$ cat config.mk
export PLATFORM = ihp-sg13g2
export DESIGN_NAME = puf_crp_controller
export DESIGN_NICKNAME = d
export VERILOG_FILES = /design/src/rtl/puf_pkg.sv /design/src/rtl/puf_lfsr8.sv /design/src/rtl/puf_crp_controller.sv
export SDC_FILE = /design/constraint.sdc
export NUM_CORES = 1
export LEC_CHECK = 0
export ABC_AREA = 1
export CORE_MARGIN = 20
export CORE_UTILIZATION = 41
export DETAILED_ROUTE_END_ITERATION = 6
export DONT_BUFFER_PORTS = 1
export PLACE_DENSITY = 0.64
export SYNTH_ARGS = -nofsm -noshare
export SYNTH_HDL_FRONTEND = slang
export SYNTH_SLANG_ARGS = --single-unit
$ cat constraint.sdc
create_clock -name clk -period 0.95 [get_ports clk]
set_input_delay 0.095 -clock clk [delete_from_list [all_inputs] [get_ports clk]]
set_output_delay 0.095 -clock clk [all_outputs]
set_load 0.01 [all_outputs]
$ cat src/rtl/puf_pkg.sv
// Shared definitions for the arbiter-PUF challenge/response controller:
// challenge width, LFSR feedback taps and the controller state encoding.
package puf_pkg;

    // Challenge width equals the arbiter mux-chain length; the LFSR fixes it at 8.
    localparam int C_LENGTH = 8;

    // Feedback taps for x^8+x^6+x^5+x^4+1: new bit = q[7]^q[5]^q[4]^q[3].
    localparam logic [7:0] LFSR_TAPS = 8'b1011_1000;

    // Value substituted for an all-zero seed, which would lock the LFSR.
    localparam logic [7:0] SEED_NONZERO = 8'h01;

    typedef enum logic [2:0] {
        ST_IDLE   = 3'd0,
        ST_LOAD   = 3'd1,
        ST_SETTLE = 3'd2,
        ST_FIRE   = 3'd3,
        ST_NEXT   = 3'd4,
        ST_DONE   = 3'd5
    } puf_state_e;

endpackage

$ cat src/rtl/puf_lfsr8.sv
// 8-bit Fibonacci LFSR producing the challenge sequence. Load wins over step.
module puf_lfsr8
    import puf_pkg::*;
(
    input  logic       clk,
    input  logic       rst,
    input  logic       load,
    input  logic       step,
    input  logic [7:0] seed,
    output logic [7:0] q
);

    // Shift left, feeding the XOR of the tapped bits into bit 0.
    always_ff @(posedge clk) begin
        if (rst) begin
            q <= 8'h00;
        end else if (load) begin
            q <= seed;
        end else if (step) begin
            q <= {q[6:0], ^(q & LFSR_TAPS)};
        end
    end

endmodule

$ cat src/rtl/puf_crp_controller.sv
// Initiator side of the arbiter-PUF link: drives challenges from a seeded LFSR,
// fires the race pulse, majority-votes repeated 1-bit responses and assembles
// RESP_BITS voted bits into a word offered on a valid/ready handshake.
//
// Handshake: resp_valid rises when a word is complete and stays high, with
// resp_data and unstable_cnt frozen, until a clock edge where resp_valid and
// resp_ready are both high; that edge transfers the word and returns to IDLE.
// resp_ready is ignored whenever resp_valid is low.
module puf_crp_controller
    import puf_pkg::*;
#(
    parameter int RESP_BITS  = 16,
    parameter int VOTES      = 3,
    parameter int SETTLE_CYC = 4,
    parameter int PULSE_CYC  = 4
) (
    input  logic                 clk,
    input  logic                 rst,
    input  logic                 start,
    input  logic [7:0]           seed,
    output logic [C_LENGTH-1:0]  challenge,
    output logic                 puf_pulse,
    input  logic                 puf_response,
    output logic                 busy,
    output logic                 resp_valid,
    input  logic                 resp_ready,
    output logic [RESP_BITS-1:0] resp_data,
    output logic [5:0]           unstable_cnt
);

    localparam int MAX_CYC = (SETTLE_CYC > PULSE_CYC) ? SETTLE_CYC : PULSE_CYC;
    localparam int CW      = $clog2(MAX_CYC);
    localparam int VW      = $clog2(VOTES + 1);
    localparam int BW      = $clog2(RESP_BITS);

    localparam logic [CW-1:0] SETTLE_LAST = CW'(SETTLE_CYC - 1);
    localparam logic [CW-1:0] PULSE_LAST  = CW'(PULSE_CYC - 1);
    localparam logic [VW-1:0] VOTES_V     = VW'(VOTES);
    localparam logic [VW-1:0] VOTE_LAST   = VW'(VOTES - 1);
    localparam logic [VW-1:0] VOTE_HALF   = VW'(VOTES / 2);
    localparam logic [BW-1:0] BIT_LAST    = BW'(RESP_BITS - 1);

    puf_state_e     state;
    logic [1:0]     sync;
    logic           resp_s;
    logic [CW-1:0]  cyc_cnt;
    logic [VW-1:0]  vote_cnt;
    logic [VW-1:0]  ones;
    logic [BW-1:0]  bit_cnt;
    logic           vote_bit;
    logic           split_vote;
    logic           lfsr_load;
    logic           lfsr_step;
    logic [7:0]     seed_eff;

    assign resp_s     = sync[1];
    assign vote_bit   = (ones > VOTE_HALF);
    assign split_vote = (ones != '0) && (ones != VOTES_V);
    assign seed_eff   = (seed == 8'h00) ? SEED_NONZERO : seed;
    assign lfsr_load  = (state == ST_LOAD);
    assign lfsr_step  = (state == ST_NEXT) && (bit_cnt != BIT_LAST);

    puf_lfsr8 u_lfsr (
        .clk  (clk),
        .rst  (rst),
        .load (lfsr_load),
        .step (lfsr_step),
        .seed (seed_eff),
        .q    (challenge)
    );

    // Two-flop synchronizer for the asynchronous arbiter output.
    always_ff @(posedge clk) begin
        if (rst) begin
            sync <= 2'b00;
        end else begin
            sync <= {sync[0], puf_response};
        end
    end

    // Controller FSM with its counters, vote accumulator and response shift register.
    always_ff @(posedge clk) begin
        if (rst) begin
            state        <= ST_IDLE;
            puf_pulse    <= 1'b0;
            busy         <= 1'b0;
            resp_valid   <= 1'b0;
            resp_data    <= '0;
            unstable_cnt <= 6'd0;
            cyc_cnt      <= '0;
            vote_cnt     <= '0;
            ones         <= '0;
            bit_cnt      <= '0;
        end else begin
            case (state)
                ST_IDLE: begin
                    if (start) begin
                        state <= ST_LOAD;
                        busy  <= 1'b1;
                    end
                end
                ST_LOAD: begin
                    resp_data    <= '0;
                    unstable_cnt <= 6'd0;
                    cyc_cnt      <= '0;
                    vote_cnt     <= '0;
                    ones         <= '0;
                    bit_cnt      <= '0;
                    state        <= ST_SETTLE;
                end
                ST_SETTLE: begin
                    if (cyc_cnt == SETTLE_LAST) begin
                        cyc_cnt   <= '0;
                        puf_pulse <= 1'b1;
                        state     <= ST_FIRE;
                    end else begin
                        cyc_cnt <= cyc_cnt + 1'b1;
                    end
                end
                ST_FIRE: begin
                    if (cyc_cnt == PULSE_LAST) begin
                        cyc_cnt   <= '0;
                        puf_pulse <= 1'b0;
                        ones      <= ones + VW'(resp_s);
                        vote_cnt  <= vote_cnt + 1'b1;
                        state     <= (vote_cnt == VOTE_LAST) ? ST_NEXT : ST_SETTLE;
                    end else begin
                        cyc_cnt <= cyc_cnt + 1'b1;
                    end
                end
                ST_NEXT: begin
                    resp_data    <= {resp_data[RESP_BITS-2:0], vote_bit};
                    unstable_cnt <= unstable_cnt + 6'(split_vote);
                    ones         <= '0;
                    vote_cnt     <= '0;
                    if (bit_cnt == BIT_LAST) begin
                        resp_valid <= 1'b1;
                        state      <= ST_DONE;
                    end else begin
                        bit_cnt <= bit_cnt + 1'b1;
                        state   <= ST_SETTLE;
                    end
                end
                ST_DONE: begin
                    if (resp_ready) begin
                        resp_valid <= 1'b0;
                        busy       <= 1'b0;
                        state      <= ST_IDLE;
                    end
                end
                default: begin
                    state <= ST_IDLE;
                    busy  <= 1'b0;
                end
            endcase
        end
    end

endmodule

$ cat ihp-sg13g2_excerpts/config.mk
# From ihp-sg13g2/config.mk (excerpt)
# A value set with ?= is a default, which the design's own settings replace.
export DONT_USE_CELLS += \
sg13g2_lgcp_1 \
sg13g2_sighold \
sg13g2_slgcp_1 \
sg13g2_dfrbp_2
export MIN_ROUTING_LAYER    ?= Metal2
export MAX_ROUTING_LAYER    ?= Metal5
$ cat ihp-sg13g2_excerpts/tech.lef
# From ihp-sg13g2/lef/sg13g2_tech.lef (excerpt)
LAYER Metal1
  TYPE ROUTING ;
  DIRECTION HORIZONTAL ;
  PITCH 0.42 ;
  WIDTH 0.16 ;
END Metal1
LAYER Metal2
  TYPE ROUTING ;
  DIRECTION VERTICAL ;
  PITCH 0.48 ;
  WIDTH 0.20 ;
END Metal2
LAYER Metal3
  TYPE ROUTING ;
  DIRECTION HORIZONTAL ;
  PITCH 0.42 ;
  WIDTH 0.20 ;
END Metal3
LAYER Metal4
  TYPE ROUTING ;
  DIRECTION VERTICAL ;
  PITCH 0.48 ;
  WIDTH 0.20 ;
END Metal4
LAYER Metal5
  TYPE ROUTING ;
  DIRECTION HORIZONTAL ;
  PITCH 0.42 ;
  WIDTH 0.20 ;
END Metal5
# From ihp-sg13g2/lef/sg13g2_stdcell.lef (excerpt)
SITE CoreSite
  CLASS CORE ;
  SIZE 0.48 BY 3.78 ;
END CoreSite
$ cat ihp-sg13g2_excerpts/setRC.tcl
# From ihp-sg13g2/setRC.tcl (excerpt)
# kohm/um and pF/um, for estimates until the routed wires are extracted.
set_layer_rc -layer Metal2 -resistance 2.53519E-03 -capacitance 1.69121E-04
set_layer_rc -layer Metal3 -resistance 1.54329E-03 -capacitance 1.82832E-04
set_layer_rc -layer Metal4 -resistance 6.31424E-04 -capacitance 1.66454E-04
set_layer_rc -layer Metal5 -resistance 6.84051E-04 -capacitance 8.57431E-05
set_wire_rc -signal -resistance 2.07259E-03 -capacitance 1.73072E-04
set_wire_rc -clock -resistance 2.48603E-03 -capacitance 1.44812E-04
$ cat ihp-sg13g2_excerpts/cells.lib
/* Parts of the Liberty data used for synthesis and timing (excerpt, values as in the source). It
   holds, for a selection of cell families, the type with the most instances after synthesis of the
   first run. Some cells of the worst setup path after synthesis of the first run are included.
   Delay tables are given for some arcs of that path, cut to the rows and columns near its slews and
   loads. Everything else is left out. */
/* ihp-sg13g2/lib/sg13g2_stdcell_typ_1p20V_25C.lib */
library (sg13g2_stdcell_typ_1p20V_25C) {
  delay_model : table_lookup;
  capacitive_load_unit (1,pf);
  leakage_power_unit : "1pW";
  time_unit : "1ns";
  voltage_unit : "1V";
  nom_temperature : 25;
  nom_voltage : 1.2;
  operating_conditions (sg13g2_stdcell_typ_1p20V_25C) {
    process : 1;
    temperature : 25;
    voltage : 1.2;
  }
  lu_table_template (TIMING_DELAY_7x7ds1) {
    variable_1 : input_net_transition;
    variable_2 : total_output_net_capacitance;
  }
  cell (sg13g2_a21oi_1) {
    area : 9.072;
    cell_leakage_power : 114.477;
    pin (Y) {
      direction : "output";
      function : "!((A1*A2)+B1)";
      max_capacitance : 0.3;
    }
    pin (A1) {
      direction : "input";
      capacitance : 0.00301392;
    }
    pin (A2) {
      direction : "input";
      capacitance : 0.00304949;
    }
    pin (B1) {
      direction : "input";
      capacitance : 0.00287829;
    }
  }
  cell (sg13g2_buf_8) {
    area : 23.5872;
    pin (X) {
      direction : "output";
      function : "A";
      max_capacitance : 2.4;
      timing () {
        related_pin : "A";
        timing_sense : positive_unate;
        timing_type : combinational;
        cell_fall (TIMING_DELAY_7x7ds1) {
          index_1 ("0.0186, 0.0966");
          index_2 ("0.001, 0.1872");
          values ( \
            "0.0630408, 0.128584", \
            "0.100198, 0.166951" \
          );
        }
      }
    }
    pin (A) {
      direction : "input";
      capacitance : 0.00856578;
    }
  }
  cell (sg13g2_dfrbpq_1) {
    area : 48.9888;
    cell_leakage_power : 510.516;
    pin (Q) {
      direction : "output";
      function : "IQ";
      max_capacitance : 0.3;
      timing () {
        related_pin : "CLK";
        timing_sense : non_unate;
        timing_type : rising_edge;
        cell_rise (TIMING_DELAY_7x7ds1) {
          index_1 ("0.0186, 0.0966");
          index_2 ("0.001, 0.0234");
          values ( \
            "0.156312, 0.221556", \
            "0.193883, 0.259702" \
          );
        }
      }
    }
    pin (CLK) {
      direction : "input";
      capacitance : 0.00276968;
    }
    pin (D) {
      direction : "input";
      capacitance : 0.00141962;
    }
    pin (RESET_B) {
      direction : "input";
      capacitance : 0.00508666;
    }
    ff (IQ,IQN) {
      clear : "RESET_B'";
      clocked_on : "CLK";
      next_state : "D";
    }
  }
  cell (sg13g2_inv_1) {
    area : 5.4432;
    cell_leakage_power : 63.0032;
    pin (Y) {
      direction : "output";
      function : "!(A)";
      max_capacitance : 0.3;
    }
    pin (A) {
      direction : "input";
      capacitance : 0.00286745;
    }
  }
  cell (sg13g2_inv_4) {
    area : 10.8864;
    pin (Y) {
      direction : "output";
      function : "!(A)";
      max_capacitance : 1.2;
      timing () {
        related_pin : "A";
        timing_sense : negative_unate;
        timing_type : combinational;
        cell_fall (TIMING_DELAY_7x7ds1) {
          index_1 ("0.0966, 0.174, 0.3294");
          index_2 ("0.001, 0.0936");
          values ( \
            "0.0319803, 0.117677", \
            "0.0399339, 0.151627", \
            "0.0498548, 0.202455" \
          );
        }
      }
    }
    pin (A) {
      direction : "input";
      capacitance : 0.0112211;
    }
  }
  cell (sg13g2_nand2_1) {
    area : 7.2576;
    cell_leakage_power : 81.2456;
    pin (Y) {
      direction : "output";
      function : "!(A*B)";
      max_capacitance : 0.3;
    }
    pin (A) {
      direction : "input";
      capacitance : 0.00288593;
    }
    pin (B) {
      direction : "input";
      capacitance : 0.00297812;
    }
  }
  cell (sg13g2_nand3_1) {
    area : 9.072;
    pin (Y) {
      direction : "output";
      function : "!(A*B*C)";
      max_capacitance : 0.3;
      timing () {
        related_pin : "A";
        timing_sense : negative_unate;
        timing_type : combinational;
        cell_fall (TIMING_DELAY_7x7ds1) {
          index_1 ("0.0186, 0.0966");
          index_2 ("0.001, 0.0234");
          values ( \
            "0.0439296, 0.180243", \
            "0.0694206, 0.217081" \
          );
        }
      }
    }
    pin (A) {
      direction : "input";
      capacitance : 0.00287977;
    }
    pin (B) {
      direction : "input";
      capacitance : 0.00300949;
    }
    pin (C) {
      direction : "input";
      capacitance : 0.00297917;
    }
  }
  cell (sg13g2_nor2_1) {
    area : 7.2576;
    cell_leakage_power : 82.9235;
    pin (Y) {
      direction : "output";
      function : "!(A+B)";
      max_capacitance : 0.3;
      timing () {
        related_pin : "B";
        timing_sense : negative_unate;
        timing_type : combinational;
        cell_fall (TIMING_DELAY_7x7ds1) {
          index_1 ("0.0186, 0.0966, 0.174");
          index_2 ("0.001, 0.0234");
          values ( \
            "0.0219387, 0.0737406", \
            "0.0431965, 0.119781", \
            "0.0545436, 0.154157" \
          );
        }
      }
    }
    pin (A) {
      direction : "input";
      capacitance : 0.00304068;
    }
    pin (B) {
      direction : "input";
      capacitance : 0.00291906;
    }
  }
  cell (sg13g2_nor2_2) {
    area : 10.8864;
    pin (Y) {
      direction : "output";
      function : "!(A+B)";
      max_capacitance : 0.3;
      timing () {
        related_pin : "B";
        timing_sense : negative_unate;
        timing_type : combinational;
        cell_fall (TIMING_DELAY_7x7ds1) {
          index_1 ("0.0186, 0.0966");
          index_2 ("0.001, 0.0234");
          values ( \
            "0.0197571, 0.0476104", \
            "0.0386333, 0.0870498" \
          );
        }
      }
    }
    pin (A) {
      direction : "input";
      capacitance : 0.00580332;
    }
    pin (B) {
      direction : "input";
      capacitance : 0.00560432;
    }
  }
  cell (sg13g2_o21ai_1) {
    area : 9.072;
    pin (Y) {
      direction : "output";
      function : "!((A1+A2)*B1)";
      max_capacitance : 0.3;
      timing () {
        related_pin : "A2";
        timing_sense : negative_unate;
        timing_type : combinational;
        cell_rise (TIMING_DELAY_7x7ds1) {
          index_1 ("0.0186, 0.0966, 0.174");
          index_2 ("0.001, 0.0234");
          values ( \
            "0.0584838, 0.216364", \
            "0.0878974, 0.251992", \
            "0.108542, 0.286795" \
          );
        }
      }
    }
    pin (A1) {
      direction : "input";
      capacitance : 0.00337155;
    }
    pin (A2) {
      direction : "input";
      capacitance : 0.0033406;
    }
    pin (B1) {
      direction : "input";
      capacitance : 0.00320963;
    }
  }
}
### The excerpt's cells in the synthesized netlist of the first run

Cells by type
* dfrbpq_1: count 48, area 2351.5 sq um
* nor2_1: count 37, area 268.5 sq um
* nand2_1: count 35, area 254.0 sq um
* a21oi_1: count 30, area 272.2 sq um
* inv_1: count 24, area 130.6 sq um
* o21ai_1: count 17, area 154.2 sq um
* nor2_2: count 7, area 76.2 sq um
* nand3_1: count 6, area 54.4 sq um
* buf_8: count 1, area 23.6 sq um
* inv_4: count 1, area 10.9 sq um
* other types (18): count 60, area 627.1 sq um
* total: count 266, area 4223.2 sq um

### Slew, load and delay along the worst setup path after synthesis of the first run

No wires, ideal clock.

* path kind: register to register
* launch clock arrival: 0.0000 ns

Arcs
* dfrbpq_1: timing arc CLK to Q, edges rise to rise, input slew 0.0000 ns, load capacitance 0.0154 pF, arc delay 0.1892 ns, arrival at the output 0.1892 ns
* nand3_1: timing arc A to Y, edges rise to fall, input slew 0.0724 ns, load capacitance 0.0114 pF, arc delay 0.1286 ns, arrival at the output 0.3178 ns
* nor2_2: timing arc B to Y, edges fall to rise, input slew 0.1225 ns, load capacitance 0.0087 pF, arc delay 0.0852 ns, arrival at the output 0.4029 ns
* nor2_2: timing arc B to Y, edges rise to fall, input slew 0.0708 ns, load capacitance 0.0117 pF, arc delay 0.0523 ns, arrival at the output 0.4553 ns
* nor2_2: timing arc B to Y, edges fall to rise, input slew 0.0383 ns, load capacitance 0.0298 pF, arc delay 0.1266 ns, arrival at the output 0.5819 ns
* inv_4: timing arc A to Y, edges rise to fall, input slew 0.1403 ns, load capacitance 0.0257 pF, arc delay 0.0632 ns, arrival at the output 0.6452 ns
* buf_8: timing arc A to X, edges fall to fall, input slew 0.0454 ns, load capacitance 0.0310 pF, arc delay 0.0864 ns, arrival at the output 0.7316 ns
* o21ai_1: timing arc A2 to Y, edges fall to rise, input slew 0.0280 ns, load capacitance 0.0030 pF, arc delay 0.0761 ns, arrival at the output 0.8077 ns
* nor2_1: timing arc B to Y, edges rise to fall, input slew 0.0706 ns, load capacitance 0.0014 pF, arc delay 0.0374 ns, arrival at the output 0.8451 ns

* arrival time: 0.8451 ns
* required time: 0.8262 ns
* setup slack: -0.0189 ns

==> reports/metrics.yaml, run 1 <==
viasPerCell: 5.17
combPwrFrac_pct: 28.2
fp.dieH_um: 142
critPathRequiredTime_ns: 1.05
maxCapViolCount: 0
clock-sinks: 48
cts_tree: "built"
yosys_warnings: 1
critPathLaunchType: "flop"
holdCritStartpoint: "rst"
ys_seq_area_share_pct: 55.7
clock-root-buffer: "buf_4"
clockPowerShare_pct: 15.4
clk_latency_ns: 0.23
synth_seq_cells: 48
vias: 2092
hp-class: "in2reg"
crit_type: "reg2reg"
grt_max_degree: 41
place.gp.congestion: 0.496
synth-xor-area-share_pct: 1.37
failed_checks: "hold timing, setup timing"
p_seq_share_pct: 56.4
setup_viol: 42
taps: 0
cpPeakStageDelay_ns: 0.20
dpl_cell_area_um2: 5020
rows: 26
crit_slowest_cell: "dfrbpq_1"
status: "complete, but fails checks"
crit_family: "simple AND/OR/NAND/NOR gates"
synth_top_area_cell: "dfrbpq_1"
ir_worst_vdd_uv: 7550
synthDistinctLibCells: 28
setup_tns_ns: -2.37
die_w_um: 142
p_switching_mw: 1.43
grt-ovfl-total: 0
synth_comb_area_leader: "simple AND/OR/NAND/NOR gates"
worstPathMaxFanout: 6
whs_ns: -0.0808
syn_area_um2: 4220
wire_per_inst_um: 21.3
n_fill_cell: 570
setup_slack_ns: -0.111
slew_viol_final: 0
tightest_slew_ns: 0.214
drive_gt1_share_pct: 18.8
fin_total_pwr_mw: 5.65
cp_common_cell: "nor2_2"
dp_slack_ns: -0.108
fanout_violations: 0
relSlewSlack_pct: 91.5
core_um2: 9950
crit_start: "state[2]$_SDFFE_PP0P_"
finalCritPeriodShare_pct: 112
internal_power_mw: 4.22
dp.cells: 368
initial_core_util_pct: 42.4
fin_area_um2: 5590
n_antenna_cell: 0
finClkSkew_ns: 0.00665
drtAntennaViolNets: 0
antenna_found_initial: 0
first_iter_violations: 126
dieArea_um2: 20000
clock_path_buffers: 2
critPathArrivalTime_ns: 1.16
grt_pass1_wl_um: 12900
io_buffers: 0
synthTopCellsByArea: "dfrbpq_1, a21oi_1, nor2_1, nand2_1, a22oi_1"
cts_buffers: 9
synth_compound_area_share_pct: 16.1
crit_path_end_kind: "flop"
timing.critical_path.buf_inv: 4
drc: 0
synthMuxAreaShare_pct: 0
power_density_nw_per_um2: 1010
fmax_mhz: 942
syn_inst: 266
timing.rr.start: "state[2]$_SDFFE_PP0P_"
path_cells: "inv_2 -> nor2_2 -> nand2_2 -> buf_2 -> nor2_2 -> nor2_2 -> inv_4 -> buf_8 -> a21oi_2 -> nor3_2"
dp_hpwl_um: 6090
syn_area_per_cell_um2: 15.9
grt_pass1_vias: 2033
swShare_pct: 25.4
first_pass_iters: 4
cts_hold_buf: 2
instances_no_fill: 405
area_growth_pct: 32.4
path_clk_slew_ns: 0.04
p_leak_nw: 296
cts-htree-levels: 3
fin_nets: 413
ios: 46
rsz0062_at_grt: "yes"
fin_crit_ns: 1.06
routed_wl_um: 8610
netlist.area_leader.share_pct: 55.7
grt_usage_pct: 5.85
hold_viol_final: 37
synth_ff_type: "dfrbpq_1"
synthSimpleGateAreaFrac_pct: 20.8
[routing by layer]
metal   up-vias  share of wire, %  wire length (um)  GRT usage (%)
Metal5        -                 0                 0              0
Metal4        0               3.2               275              0
Metal3       47                40              3410           9.03
Metal2      888                57              4930           15.1
Metal1     1157                 -                 -              -
[worst paths after layout]
path,to,slack [ns],cells past startpoint
min,resp_valid$_SDFFE_PP0P_,-0.08,1
max,bit_cnt[1]$_SDFFE_PP0P_,-0.11,10
max reg2reg,bit_cnt[1]$_SDFFE_PP0P_,-0.11,10
min reg2reg,vote_cnt[1]$_SDFFE_PP0P_,0.30,2
[timing repair]
| item | in CTS | in global routing |
|---|---|---|
| setup endpoints to repair | 41 | 45 |
| setup buffers | 17 | 11 |
| pin swaps | 12 | 18 |
| gates resized for setup | 21 | 25 |
| hold endpoints to repair | 38 | 37 |
[Yosys cell counts, drive strengths merged, types with 6 or more instances]
cell,n
o21ai,17
nor3,7
nor2b,6
dfrbpq,48
buf,9
nor2,44
a22oi,18
nand2,36
inv,27
nand3,6
a21oi,30
[sequential cells by signal (all words and copies together), names as in the netlist]
signal and flops:
resp_data 16, busy 1, cyc_cnt 2, resp_valid 1, vote_cnt 2, unstable_cnt 6, bit_cnt 4, ones 2
state 3, sync 2, u_lfsr.q 8, puf_pulse 1
[metrics by stage]
step,hold slack (ns),utilization (%)
6_report,-0.0808,56.2
5_1_grt,-0.102,56.2
4_1_cts,-0.0810,54.7
3_5_place_dp,0.167,50.5
3_3_place_gp,0.165,50.5
2_1_floorplan,0.185,-
[power groups by stage]
stage / registers [mW] / logic (mW) / clock network [mW]
3_5_place_dp: 3.22 / 1.19 / 0
2_1_floorplan: 3.17 / 0.778 / 0
6_report: 3.19 / 1.60 / 0.870
5_1_grt: 3.21 / 1.76 / 0.979
3_3_place_gp: 3.21 / 1.18 / 0
4_1_cts: 3.19 / 1.35 / 0.907
[worst register-to-register path: cells and delay by family (launching register included)]
kind	cells	stage delay [ns]
simple gates	5	0.38
compound gates	1	0.06
flops	1	0.20
buf+inv	4	0.30
[logic make-up (layout without fill, tap and decap cells)]
logic type / after synthesis / after routing
AOI/OAI and AO/OA: 69 / 69
xor gates and xnor gates: 4 / 4
other: 1 / 48
buffers and inverters: 36 / 128
DFF: 48 / 48
and+or+nand+nor: 108 / 108
[cells in the final DEF (no fill, tap or decap), types with 6 or more instances in the layout]
cell type,n
a21oi_1,25
buf_2,9
buf_1,71
buf_4,12
a22oi_1,18
nand2_2,12
nand3_1,6
nand2_1,24
inv_2,7
inv_1,19
nor2_1,31
nor2_2,13
dfrbpq_1,43
o21ai_1,17
tiehi,48
buf_8,6
[layout make-up]
class | instances | area, um2 | share of cell area [%]
multi-input cells | 181 | 1730 | 30.9
inverters | 27 | 165 | 2.95
tie cells | 48 | 348 | 6.23
clock buffers | 16 | 181 | 3.24
repair buffers | 85 | 809 | 14.5
flip-flops and latches | 48 | 2360 | 42.2
(Power assumes the default switching activity.)
==> run 2: changes to the inputs <==
REMOVE_ABC_BUFFERS = 1   (was default)
==> reports/metrics.yaml, run 2 (synthesis results as in run 1) <==
p_leak_nw: 307
critPathLaunchType: "flop"
clock-sinks: 48
antenna_found_initial: 0
top_regs: "resp_data (16), u_lfsr.q (8), unstable_cnt (6)"
regMostFlops: "resp_data"
grt_pass1_vias: 1994
fmax_mhz: 1020
maxCapViolCount: 0
core_um2: 9950
hold_viol_final: 37
finClkSkew_ns: 0.00665
fin_nets: 398
rsz0062_at_grt: "yes"
combPwrFrac_pct: 26.1
drc: 0
grt-ovfl-total: 0
first_pass_iters: 4
fin_crit_ns: 0.980
rows: 26
hp-class: "in2reg"
cts_buffers: 9
swShare_pct: 24.9
dp_slack_ns: -0.0288
dp_hpwl_um: 5860
crit_type: "reg2reg"
worstPathMaxFanout: 7
dp.cells: 355
grt_max_degree: 41
cts_hold_buf: 3
ios: 46
critPathArrivalTime_ns: 1.08
failed_checks: "hold timing, setup timing"
holdCritStartpoint: "rst"
p_switching_mw: 1.33
routed_wl_um: 7860
area_growth_pct: 26.0
tightest_slew_ns: 0.169
clockPowerShare_pct: 14.4
layout_commonest_cell: "buf_1"
internal_power_mw: 4.02
die_w_um: 142
grt_pass1_wl_um: 12200
crit_start: "state[2]$_SDFFE_PP0P_"
initial_core_util_pct: 42.4
finalCritPeriodShare_pct: 103
fp.dieH_um: 142
cts-htree-levels: 3
setup_viol: 16
place.gp.congestion: 0.502
viasPerCell: 5.40
wire_per_inst_um: 20.5
relSlewSlack_pct: 93.3
clk_latency_ns: 0.23
cts_tree: "built"
critPathRequiredTime_ns: 1.05
drive_gt1_share_pct: 14.6
endpoint: "bit_cnt[1]$_SDFFE_PP0P_"
vias: 2068
p_seq_share_pct: 59.4
power_density_nw_per_um2: 1010
r2r_end: "bit_cnt[1]$_SDFFE_PP0P_"
largest_reg_flops: 16
status: "complete, but fails checks"
grt_usage_pct: 5.56
clock-root-buffer: "buf_4"
ff2ff_setup_slack_ns: -0.03
clock_path_buffers: 2
n_antenna_cell: 0
path_clk_slew_ns: 0.05
fanout_violations: 0
instances_no_fill: 383
taps: 0
layout_common_cells: "buf_1, tiehi, dfrbpq_1, nor2_1, nand2_1"
drtAntennaViolNets: 0
dieArea_um2: 20000
crit_path_end_kind: "flop"
ir_worst_vdd_uv: 7350
io_buffers: 0
r2r_cells: 9
setup_slack_ns: -0.0305
slew_viol_final: 0
whs_ns: -0.0841
fin_total_pwr_mw: 5.35
first_iter_violations: 80
timing.rr.start: "state[2]$_SDFFE_PP0P_"
## run 2: per-stage QoR
step | TNS, ns | utilization, % | hold slack (ns) | instance area (um2)
3_5_place_dp | -0.243 | 49.3 | 0.167 | 4910
3_3_place_gp | -0.0730 | 49.3 | 0.167 | 4910
2_1_floorplan | -2.10 | - | 0.148 | 4470
5_1_grt | -3.17 | 53.5 | -0.112 | 5320
4_1_cts | -0.145 | 52.1 | -0.0892 | 5190
6_report | -0.207 | 53.5 | -0.0841 | 5320
## run 2: what timing repair did
| item | 4_1_cts | 5_1_grt |
|---|---|---|
| gates resized for setup | 9 | 22 |
| setup endpoints to repair | 30 | 44 |
| hold endpoints to repair | 40 | 37 |
| setup buffers | 9 | 7 |
| pin swaps | 8 | 11 |
## run 2: worst min-delay path by stage
stage                           endpoint  slack (ns)  cells past startpoint
2_1_floorplan          busy$_SDFFE_PP0P_        0.15                      1
3_3_place_gp   resp_data[8]$_SDFFE_PP0P_        0.17                      1
3_5_place_dp   resp_data[8]$_SDFFE_PP0P_        0.17                      1
4_1_cts        resp_data[8]$_SDFFE_PP0P_       -0.09                      1
5_1_grt         u_lfsr.q[3]$_SDFFE_PP0P_       -0.11                      1
6_report               busy$_SDFFE_PP0P_       -0.08                      1
## run 2: power by group through the flow
stage | registers [mW] | logic [mW] | clock network [mW]
after floorplan | 3.17 | 0.694 | 0
after global placement | 3.21 | 1.12 | 0
after detailed placement | 3.22 | 1.13 | 0
after CTS | 3.18 | 1.25 | 0.806
after global routing | 3.20 | 1.56 | 0.883
final | 3.18 | 1.40 | 0.773
## run 2: critical path: stages, from the launching register on
cell	delay, ns
dfrbpq_1	0.20
inv_2	0.04
nor2_2	0.06
nand2_2	0.12
nor2_2	0.09
nor2_2	0.06
inv_4	0.05
buf_8	0.08
a21oi_2	0.05
nor3_1	0.10
## run 2: area by class of cell
cell class,count,area (um2)
tie cells,48,348
clock buffers,9,131
repair buffers,70,637
fillers,582,4630
flip-flops and latches,48,2360
multi-input cells,181,1680
inverters,27,169
## run 2: per-layer routing
| layer | track usage [%] | wire (um) |
|---|---|---|
| Metal2 | 14.3 | 4370 |
| Metal3 | 8.60 | 3320 |
| Metal4 | 0.0237 | 162 |
| Metal5 | 0 | 0 |
